===== src/rtl/leaf_merge_arbiter.sv =====
// Packet-aware 2:1 round-robin merge for the NoC leaf level, with one registered output slot.
// Optional per-source packet counters are built when LEAF_ARB_PKT_CNT_EN is defined.
module leaf_merge_arbiter #(
    parameter int W       = 9,
    parameter int MAX_PKT = 16
) (
    input  logic         CLK,
    input  logic         _RESET,
    input  logic [W-1:0] In0_data,
    input  logic         In0_valid,
    output logic         In0_ready,
    input  logic [W-1:0] In1_data,
    input  logic         In1_valid,
    output logic         In1_ready,
    output logic [W-1:0] Out_data,
    output logic         Out_valid,
    input  logic         Out_ready,
    output logic         Out_src,
`ifdef LEAF_ARB_PKT_CNT_EN
    output logic [15:0]  Pkt_cnt0,
    output logic [15:0]  Pkt_cnt1,
`endif
    output logic         Err_len
);

    localparam int CNT_W = $clog2(MAX_PKT + 1);

    typedef enum logic [1:0] {IDLE, GNT0, GNT1} state_t;

    state_t             state_q, state_d;
    logic               rr_last;
    logic [CNT_W-1:0]   flit_cnt;
    logic [CNT_W-1:0]   cnt_inc;

    logic [W-1:0]       data_p1;
    logic               vld_p1;
    logic               src_p1;
    logic               err_p1;

    logic               slot_free;
    logic               gnt_any;
    logic               gnt_sel;
    logic               xfer;
    logic               tail;
    logic               force_rel;
    logic [W-1:0]       xfer_data;

    // Stage 0: grant selection and transfer decision
    always_comb begin
        slot_free = !vld_p1 || Out_ready;
        gnt_any   = 1'b1;
        gnt_sel   = 1'b0;
        case (state_q)
            GNT0:    gnt_sel = 1'b0;
            GNT1:    gnt_sel = 1'b1;
            default: begin
                gnt_any = In0_valid || In1_valid;
                gnt_sel = (In0_valid && In1_valid) ? !rr_last : In1_valid;
            end
        endcase

        In0_ready = _RESET && gnt_any && !gnt_sel && slot_free;
        In1_ready = _RESET && gnt_any &&  gnt_sel && slot_free;

        xfer_data = gnt_sel ? In1_data : In0_data;
        xfer      = gnt_sel ? (In1_valid && In1_ready) : (In0_valid && In0_ready);
        tail      = xfer_data[W-1];
        cnt_inc   = flit_cnt + CNT_W'(1);
        force_rel = xfer && !tail && (cnt_inc == CNT_W'(MAX_PKT));

        state_d = state_q;
        if (xfer) begin
            if (tail || force_rel)
                state_d = IDLE;
            else
                state_d = gnt_sel ? GNT1 : GNT0;
        end
    end

    // Stage 1: output register and packet bookkeeping
    always_ff @(posedge CLK) begin
        if (!_RESET) begin
            state_q  <= IDLE;
            rr_last  <= 1'b1;
            flit_cnt <= '0;
            vld_p1   <= 1'b0;
            data_p1  <= '0;
            src_p1   <= 1'b0;
            err_p1   <= 1'b0;
        end else begin
            state_q <= state_d;
            err_p1  <= force_rel;
            if (xfer) begin
                data_p1 <= xfer_data;
                src_p1  <= gnt_sel;
                vld_p1  <= 1'b1;
                if (tail || force_rel) begin
                    rr_last  <= gnt_sel;
                    flit_cnt <= '0;
                end else begin
                    flit_cnt <= cnt_inc;
                end
            end else if (slot_free) begin
                vld_p1 <= 1'b0;
            end
        end
    end

`ifdef LEAF_ARB_PKT_CNT_EN
    always_ff @(posedge CLK) begin
        if (!_RESET) begin
            Pkt_cnt0 <= '0;
            Pkt_cnt1 <= '0;
        end else if (xfer && (tail || force_rel)) begin
            if (gnt_sel)
                Pkt_cnt1 <= Pkt_cnt1 + 16'd1;
            else
                Pkt_cnt0 <= Pkt_cnt0 + 16'd1;
        end
    end
`endif

    assign Out_data  = data_p1;
    assign Out_valid = vld_p1;
    assign Out_src   = src_p1;
    assign Err_len   = err_p1;

endmodule


===== config.mk =====
export PLATFORM = asap7
export DESIGN_NAME = leaf_merge_arbiter
export DESIGN_NICKNAME = d
export VERILOG_FILES = /design/src/rtl/leaf_merge_arbiter.sv
export SDC_FILE = /design/constraint.sdc
export NUM_CORES = 1
export LEC_CHECK = 0
export BUFFER_PORTS_ARGS = -buffer_cell BUFx2_ASAP7_75t_R
export CORE_UTILIZATION = 51
export CORNER = BC
export CTS_CLUSTER_SIZE = 10
export DETAILED_ROUTE_END_ITERATION = 10
export GPL_TIMING_DRIVEN = 0
export PLACE_DENSITY = 0.79
export REMOVE_ABC_BUFFERS = 1
export SYNTH_ARGS = -nofsm -noshare
export SYNTH_HDL_FRONTEND = slang
export SYNTH_SLANG_ARGS = --single-unit

===== constraint.sdc =====
# times in ps, capacitances in fF
create_clock -name CLK -period 245 [get_ports CLK]
set_input_delay 24.5 -clock CLK [delete_from_list [all_inputs] [get_ports CLK]]
set_output_delay 24.5 -clock CLK [all_outputs]
set_load 2 [all_outputs]

==> results of run 1 <==
worst max-delay path by stage:
stage | start | end | slack (ps) | cells past startpoint
3_5_place_dp | state_q[0] | flit_cnt[1] | 22 | 6
4_1_cts | state_q[0] | In1_ready | 11 | 5
5_1_grt | state_q[0] | In1_ready | 4 | 5
3_3_place_gp | state_q[0] | flit_cnt[1] | 23 | 6
2_1_floorplan | state_q[0] | flit_cnt[1] | 36 | 6
6_report | state_q[0] | In1_ready | 12 | 5
layer usage:
metal,vias to the layer above,part of all wire [%],GRT usage (%)
M3,59,45,12.5
M2,595,40,14.0
M4,20,8.1,2.16
M7,-,0,0
M6,0,0,0
M5,0,6.4,3.74
M1,492,-,-
final cells by class:
cell class              count  area [um2]  area share [%]
multi-input cells          80        8.28            43.4
flip-flops and latches     20        5.83            30.6
repair buffers             36        2.62            13.8
well taps                  40        1.17            6.11
inverters                  19       0.846            4.43
clock buffers               4       0.335            1.76
kinds of logic (layout without fill, tap and decap cells):
kind of cell	after synthesis	after routing	synth area share, %
flip-flops	20	20	37.2
XOR/XNOR	3	3	3.07
AO/OA/AOI/OAI	34	34	23.7
buffers and inverters	25	59	9.95
AND/OR/NAND/NOR	43	43	26.0
metrics by stage:
stage,instances,hold slack (ps),setup WS [ps]
global route,199,2.31,3.70
floorplan,119,24.0,35.6
finish,199,3.97,12.4
detailed placement,195,43.3,22.0
CTS,199,3.42,11.4
global placement,195,42.3,22.8
sequential cells by signal (all words and copies together) (netlist names):
register and count:
Out_data 9, Out_src 1, Err_len 1, flit_cnt 5, Out_valid 1, state_q 2
rr_last 1
where the power goes:
group	total (mW)	leakage (nW)	switching, mW	internal, mW
combinational	0.0807	7.99	0.0390	0.0416
clock	0.0648	0.217	0.0383	0.0265
sequential	0.142	3.23	0.00657	0.136
placed cells by master (no fill, tap or decap):
cell type / count
BUFx2: 39
DFFHQNx1: 20
INVx1: 18
AND3x1: 15
NAND2x1: 11
OA211x2: 11
AO21x1: 10
AND2x2: 4
OA21x2: 4
XOR2x2: 3
OR3x1: 3
OR2x2: 2
NAND3x1: 2
NOR2x1: 2
AO21x2: 2
OAI21x1: 2
AOI21x1: 2
INVx2: 1
AO221x2: 1
AND2x4: 1
AO221x1: 1
AOI211x1: 1
NOR3x1: 1
AND4x1: 1
AND4x2: 1
BUFx4f: 1
worst register-to-register path: stages, from the launching register on:
cell	delay, ps
DFFHQNx1	51
INVx2	8
AO221x2	41
NAND3x1	29
AND2x4	33
AO21x2	26
AND4x2	27
==> results.py, run 1 <==
metrics = {
    "cells_and_area": {
        "antenna_cells": 0,
        "utilization_pct": 64.2,
        "fillers": 195,
        "finalInstanceArea_um2": 19.1,
        "nNetsFinal": 183,
        "drive_above_1_share_pct": 44.0,
        "syn_to_final_growth_pct": 21.8,
    },
    "routing": {
        "wl_m2_um": 118,
        "drc": 0,
        "routed_wl_um": 296,
        "wl_per_cell_um": 1.49,
        "ant_nets": 0,
        "vias": 1166,
        "dr_wl_m4_um": 24,
        "dr.pass1.iters": 3,
        "m3_length_um": 133,
        "viasPerCell": 5.86,
        "first_iter_violations": 23,
    },
    "worst_setup_path": {
        "reg2reg_from": "state_q[0]",
        "path_class": "register to primary output",
        "r2r_end": "flit_cnt[1]",
        "critical_path.top_delay_family": "simple AND/OR/NAND/NOR gates",
        "r2r_slack_ps": 23,
        "cp.buffers_inverters": 2,
        "slowest_delay_ps": 51,
        "crit_chain": "INVx2, AO221x2, NAND2x1, AND2x2, BUFx2",
        "worstPathArrival_ps": 208,
        "startpoint_type": "register",
        "cp-end-kind": "primary output",
        "critPathMaxFanout": 13,
        "r2r_cells": 6,
        "crit_slowest_cell": "DFFHQNx1",
        "critPathRequiredTime_ps": 221,
    },
    "run_status": {
        "run_status": "completed",
    },
    "sta": {
        "final.min_clock_period_ps": 233,
        "relSlewSlack_pct": 76.8,
        "drv_slew": 0,
        "rsz0062_at_grt": "no",
        "worst_clock_skew_ps": 2.94,
        "setup_viol": 0,
        "finalCritPeriodShare_pct": 94.9,
        "worst_pin_slew_ps": 74.4,
        "clock.fmax_ghz": 4.30,
        "tns_ps": 0,
        "hold_viol_final": 0,
    },
    "worst_hold_path": {
        "min_to": "Out_data[0]",
        "hold_class": "input port to register",
        "hold_depth": 2,
        "hold_start": "In1_data[0]",
    },
    "floorplan": {
        "initial_core_util_pct": 52.7,
        "core_um2": 29.7,
        "die_w_um": 7.54,
        "die_area_um2": 56.9,
        "ios": 37,
        "die_h_um": 7.54,
        "rows": 20,
    },
    "clock_tree": {
        "h-tree-depth": 1,
        "numCtsBuffers": 3,
        "clkSinkCount": 20,
        "clk_latency_ps": 34,
        "cts_tree": "built",
        "cts_root_buf": "BUFx2",
        "cts_buffer_depth": 2,
        "postCtsSetupBuffers": 0,
        "cts.clk_slew.worst_paths_ps": 26,
        "cts_resized": 0,
        "cts_hold_buf": 0,
    },
    "synthesis": {
        "async_flop_share_pct": 0,
        "ys_seq_area_share_pct": 37.2,
        "netlist_area_um2": 15.7,
        "ys.flop_type": "DFFHQNx1",
        "post-synth-top-area-cell": "DFFHQNx1",
        "synth_commonest_cells": "DFFHQNx1, INVx1, AND3x1",
        "synth.ff_latch_count": 20,
        "yosys_warnings": 1,
        "netlist_top_cells_area": "DFFHQNx1, AND3x1, OA211x2",
        "synthDominantCellAreaShare_pct": 37.2,
        "synth_cell_types": 28,
        "syn_area_per_cell_um2": 0.125,
        "syn-instance-count": 125,
        "synth_most_common_cell": "DFFHQNx1",
    },
    "power": {
        "p_leak_nw": 11.4,
        "peakVddDrop_mv": 6.53,
        "fin_total_pwr_mw": 0.288,
        "p_per_area_nw_per_um2": 15100,
    },
    "grt": {
        "grt-ovfl-total": 0,
        "grt.total_usage_pct": 6.58,
        "grt_first_pass_wirelength_um": 495,
        "grt_max_degree": 27,
        "grt_pass1_vias": 1193,
    },
    "place": {
        "io_buffer_count": 36,
        "dp_hpwl_um": 222,
        "place.gp.congestion": 0.484,
        "placedInstanceArea_um2": 18.7,
    },
    "flow_run": {
        "maxCapViolCount": 0,
    },
}
Note: power is estimated with default switching activity, not from simulation.
==> run 2, diff against run 1 <==
CORE_UTILIZATION = 24   (was 51)
PLACE_DENSITY = 0.44   (was 0.79)
==> run 2 against run 1 <==
Compared with the run above:
- largest cell class unchanged
- clock skew up 1.3 ps
- combinational power is 1% higher
- largest power group unchanged
- clock power shrank 5.6%
- worst setup slack got worse by 2.4 ps
- maximum frequency decreased by 1.0%
- design area grew 2.9%
- critical path type unchanged
- register-to-register slack is essentially flat
- sequential share of layout area shrank 0.86 points
- sequential power about the same
- routed wire length rose by 9.8%
==> results.py, run 2 (synthesized netlist as in run 1, its figures left out) <==
metrics = {
    "worst_setup_path": {
        "worstPathArrival_ps": 210,
        "startpoint_type": "register",
        "path_class": "register to primary output",
        "cp-end-kind": "primary output",
        "critPathRequiredTime_ps": 221,
        "critPathMaxFanout": 13,
    },
    "sta": {
        "drv_slew": 0,
        "worst_pin_slew_ps": 78.2,
        "final.min_clock_period_ps": 235,
        "finalCritPeriodShare_pct": 95.9,
        "clock.fmax_ghz": 4.26,
        "setup_viol": 0,
        "worst_clock_skew_ps": 4.27,
        "fin_ws_ps": 10.0,
        "tns_ps": 0,
        "relSlewSlack_pct": 75.6,
        "hold_viol_final": 0,
        "rsz0062_at_grt": "no",
    },
    "grt": {
        "grt_first_pass_wirelength_um": 526,
        "grt-ovfl-total": 0,
        "grt_max_degree": 27,
        "grt_pass1_vias": 1175,
        "grt.total_usage_pct": 4.09,
    },
    "cells_and_area": {
        "final_cell_mix": "BUFx2, DFFHQNx1, INVx1",
        "largest_register_ffs": 9,
        "syn_to_final_growth_pct": 25.3,
        "fin_cells": 218,
        "layout.area.seq_um2": 5.83,
        "multi_input_area_um2": 8.28,
        "drive_above_1_share_pct": 44.4,
        "finalInstanceArea_um2": 19.6,
        "nNetsFinal": 184,
        "fillers": 320,
        "antenna_cells": 0,
        "final_common_cell": "BUFx2",
        "utilization_pct": 31.2,
    },
    "floorplan": {
        "core_um2": 63.0,
        "rows": 29,
        "die_area_um2": 102,
        "die_w_um": 10.1,
        "initial_core_util_pct": 24.9,
        "ios": 37,
        "die_h_um": 10.1,
    },
    "power": {
        "power_frac_clock_pct": 21.5,
        "pwr-share-comb_pct": 28.6,
        "p_per_area_nw_per_um2": 14500,
        "p_int_mw": 0.197,
        "p_leak_nw": 11.4,
        "power_switching_mw": 0.0882,
        "p_sw_share_pct": 31.0,
        "peakVddDrop_mv": 3.00,
        "p_seq_share_pct": 49.9,
    },
    "clock_tree": {
        "cts_resized": 0,
        "cts_root_buf": "BUFx2",
        "clk_latency_ps": 36,
        "cts.clk_slew.worst_paths_ps": 30,
        "clkSinkCount": 20,
        "cts_buffer_depth": 2,
        "numCtsBuffers": 3,
        "h-tree-depth": 1,
        "cts_tree": "built",
    },
    "routing": {
        "ant_nets": 0,
        "drc": 0,
        "routed_wl_um": 325,
        "dr.pass1.iters": 2,
        "viasPerCell": 5.54,
        "wl_per_cell_um": 1.49,
        "first_iter_violations": 19,
        "vias": 1207,
    },
    "worst_hold_path": {
        "hold_class": "input port to register",
    },
    "place": {
        "place.gp.congestion": 0.477,
        "dp_hpwl_um": 241,
        "placedInstanceArea_um2": 19.3,
        "dp_slack_ps": 19.2,
        "dp.cells": 213,
        "io_buffer_count": 36,
    },
    "flow_run": {
        "maxCapViolCount": 0,
    },
    "run_status": {
        "run_status": "completed",
    },
}
[run 2: layout make-up]
class                      instances  share of cell area, %
sequential                        20                   29.7
multi-input combinational         80                   42.2
clock inverter                     1                  0.371
clock buffer                       3                   1.11
tap                               58                   8.61
timing repair buffer              37                   13.7
inverter                          19                   4.31
[run 2: routing by layer]
metal,up-vias,wire (um),GRT usage (%)
M6,0,0,0
M2,628,142,9.17
M4,17,38,2.27
M1,494,-,-
M3,68,130,7.35
M7,-,0,0
M5,0,13,1.31
[run 2: repair_timing]
| action | CTS | global route |
|---|---|---|
| endpoints found under the hold margin | 1 | 0 |
| setup buffers | 0 | 0 |
| hold buffers | 1 | 0 |
[run 2: power groups by stage]
| stage | logic [mW] | registers (mW) | clock network (mW) |
|---|---|---|---|
| floorplan | 0.0580 | 0.147 | 0 |
| global placement | 0.0812 | 0.147 | 0 |
| detailed placement | 0.0814 | 0.147 | 0 |
| CTS | 0.0822 | 0.142 | 0.0636 |
| global route | 0.0854 | 0.143 | 0.0673 |
| finish | 0.0815 | 0.142 | 0.0612 |
[run 2: worst paths after layout]
kind,endpoint,from,slack [ps],depth (start not counted)
setup / recovery,In1_ready,state_q[0],10,5
hold / removal,Out_data[0],In0_data[0],2,2
setup reg to reg,flit_cnt[1],state_q[0],23,6
hold reg to reg,flit_cnt[2],flit_cnt[2],47,2
[run 2: worst max-delay path, cell delays in order, from the launching register on]
cell and delay, ps:
DFFHQNx1 50, INVx2 8, AO221x2 41, NAND2x1 39, AND2x2 21, BUFx2 15
[run 2: metrics by stage]
stage                     hold slack [ps]  total power [mW]
after floorplan                      24.0             0.205
after global placement               42.1             0.228
after detailed placement             42.2             0.229
after CTS                            1.76             0.288
after global routing                0.539             0.296
final                                2.36             0.285
==> run 3, diff against run 2 <==
BUFFER_PORTS_ARGS = -buffer_cell BUFx4_ASAP7_75t_R   (was -buffer_cell BUFx2_ASAP7_75t_R)
CTS_CLUSTER_DIAMETER = 8   (was unset)
==> run 3 against run 2 <==
Compared with the run above:
- power increased by 1.0%
- non-clock buffer count decreased by 1
- sequential power about the same
- routed wire length increased by 2.5%
- global-route usage increased by 0.21 points
- largest cell class unchanged
- hold slack improved by 7.3 ps
- first-iteration DRC count decreased by 21%
- clock skew decreased by 1.7 ps
- critical path depth increased by 1
==> results.py, run 3 (synthesized netlist as in run 1, its figures left out) <==
metrics = {
    "run_status": {
        "run_status": "completed",
    },
    "routing": {
        "dr.pass1.iters": 3,
        "wl_per_cell_um": 1.54,
        "routed_wl_um": 333,
        "ant_nets": 0,
        "vias": 1171,
        "viasPerCell": 5.42,
        "first_iter_violations": 15,
        "drc": 0,
    },
    "power": {
        "fin_total_pwr_mw": 0.288,
        "p_per_area_nw_per_um2": 13900,
        "p_leak_nw": 12.6,
        "peakVddDrop_mv": 2.59,
    },
    "place": {
        "dp.cells": 213,
        "io_buffer_count": 36,
        "dp_slack_ps": 20.8,
        "dp_hpwl_um": 248,
        "place.gp.congestion": 0.477,
    },
    "clock_tree": {
        "cts_resized": 0,
        "clk_latency_ps": 34,
        "cts_tree": "built",
        "h-tree-depth": 1,
        "cts_hold_buf": 0,
        "numCtsBuffers": 3,
        "cts.clk_slew.worst_paths_ps": 25,
        "cts_root_buf": "BUFx2",
        "postCtsSetupBuffers": 0,
        "cts_buffer_depth": 2,
        "clkSinkCount": 20,
    },
    "worst_setup_path": {
        "r2r_cells": 6,
        "startpoint_type": "register",
        "crit_end": "flit_cnt[1]",
        "path_class": "register to register",
        "crit_slowest_cell": "DFFHQNx1",
        "reg2reg_from": "state_q[0]",
        "crit_path_start": "state_q[0]",
        "r2r_end": "flit_cnt[1]",
        "critPathMaxFanout": 26,
        "slowest_delay_ps": 53,
        "worstPathArrival_ps": 261,
        "cp.buffers_inverters": 1,
        "r2r_slack_ps": 13,
        "critPathRequiredTime_ps": 274,
        "crit_chain": "INVx2, AO221x2, NAND3x1, AND2x4, AO21x2, AND4x2",
        "path_depth": 6,
        "critical_path.top_delay_family": "simple AND/OR/NAND/NOR gates",
        "cp-end-kind": "register",
    },
    "sta": {
        "drv_slew": 0,
        "worst_clock_skew_ps": 2.62,
        "clock.fmax_ghz": 4.30,
        "hold_viol_final": 0,
        "worst_pin_slew_ps": 52.1,
        "fin_ws_ps": 12.7,
        "setup_viol": 0,
        "rsz0062_at_grt": "no",
        "final.min_clock_period_ps": 232,
        "tns_ps": 0,
        "finalCritPeriodShare_pct": 94.8,
        "relSlewSlack_pct": 83.7,
    },
    "cells_and_area": {
        "fillers": 327,
        "final_common_cell": "BUFx4",
        "nNetsFinal": 183,
        "largest_register_ffs": 9,
        "layout.area.seq_um2": 5.83,
        "multi_input_area_um2": 8.40,
        "antenna_cells": 0,
        "fin_cells": 216,
        "final_cell_mix": "BUFx4, DFFHQNx1, INVx1",
        "drive_above_1_share_pct": 44.9,
        "syn_to_final_growth_pct": 31.8,
    },
    "floorplan": {
        "rows": 29,
        "initial_core_util_pct": 24.9,
        "die_w_um": 10.1,
        "die_h_um": 10.1,
        "core_um2": 63.0,
        "die_area_um2": 102,
        "ios": 37,
    },
    "grt": {
        "grt_first_pass_wirelength_um": 559,
        "grt.total_usage_pct": 4.31,
        "grt_pass1_vias": 1207,
        "grt_max_degree": 27,
        "grt-ovfl-total": 0,
    },
    "worst_hold_path": {
        "hold_class": "input port to register",
    },
    "flow_run": {
        "maxCapViolCount": 0,
    },
}
==> run 3: layout make-up <==
type                    instances  share of cell area, %
inverters                      19                   4.09
flip-flops and latches         20                   28.2
multi-input cells              80                   40.6
repair buffers                 36                   17.8
well taps                      58                   8.19
clock buffers                   3                   1.06
==> run 3: metal layers <==
metal,track usage (%),wire [um]
M7,0,0
M4,2.03,30
M5,1.44,14
M3,7.60,139
M6,0,0
M2,10.1,149
==> run 3: worst min path at each step <==
stage | slack, ps | from | end | cells past startpoint
detailed placement | 47 | flit_cnt[2] | flit_cnt[2] | 2
CTS | 8 | In1_data[0] | Out_data[0] | 2
global placement | 46 | flit_cnt[2] | flit_cnt[2] | 2
global route | 8 | In1_data[0] | Out_data[0] | 2
floorplan | 24 | _RESET | flit_cnt[0] | 1
finish | 10 | In1_data[0] | Out_data[0] | 2
==> run 3: power breakdown <==
group	switching [mW]	internal [mW]
clock network	0.0375	0.0168
registers	0.00660	0.136
logic	0.0398	0.0515
total	0.0838	0.204
==> run 3: per-stage QoR <==
stage / util (%) / hold WS [ps] / cell area, um2
5_1_grt: 32.8 / 7.91 / 20.7
3_5_place_dp: 32.3 / 46.6 / 20.3
6_report: 32.8 / 9.64 / 20.7
4_1_cts: 32.6 / 8.21 / 20.5
3_3_place_gp: 32.3 / 45.9 / 20.3
2_1_floorplan: - / 24.0 / 15.0
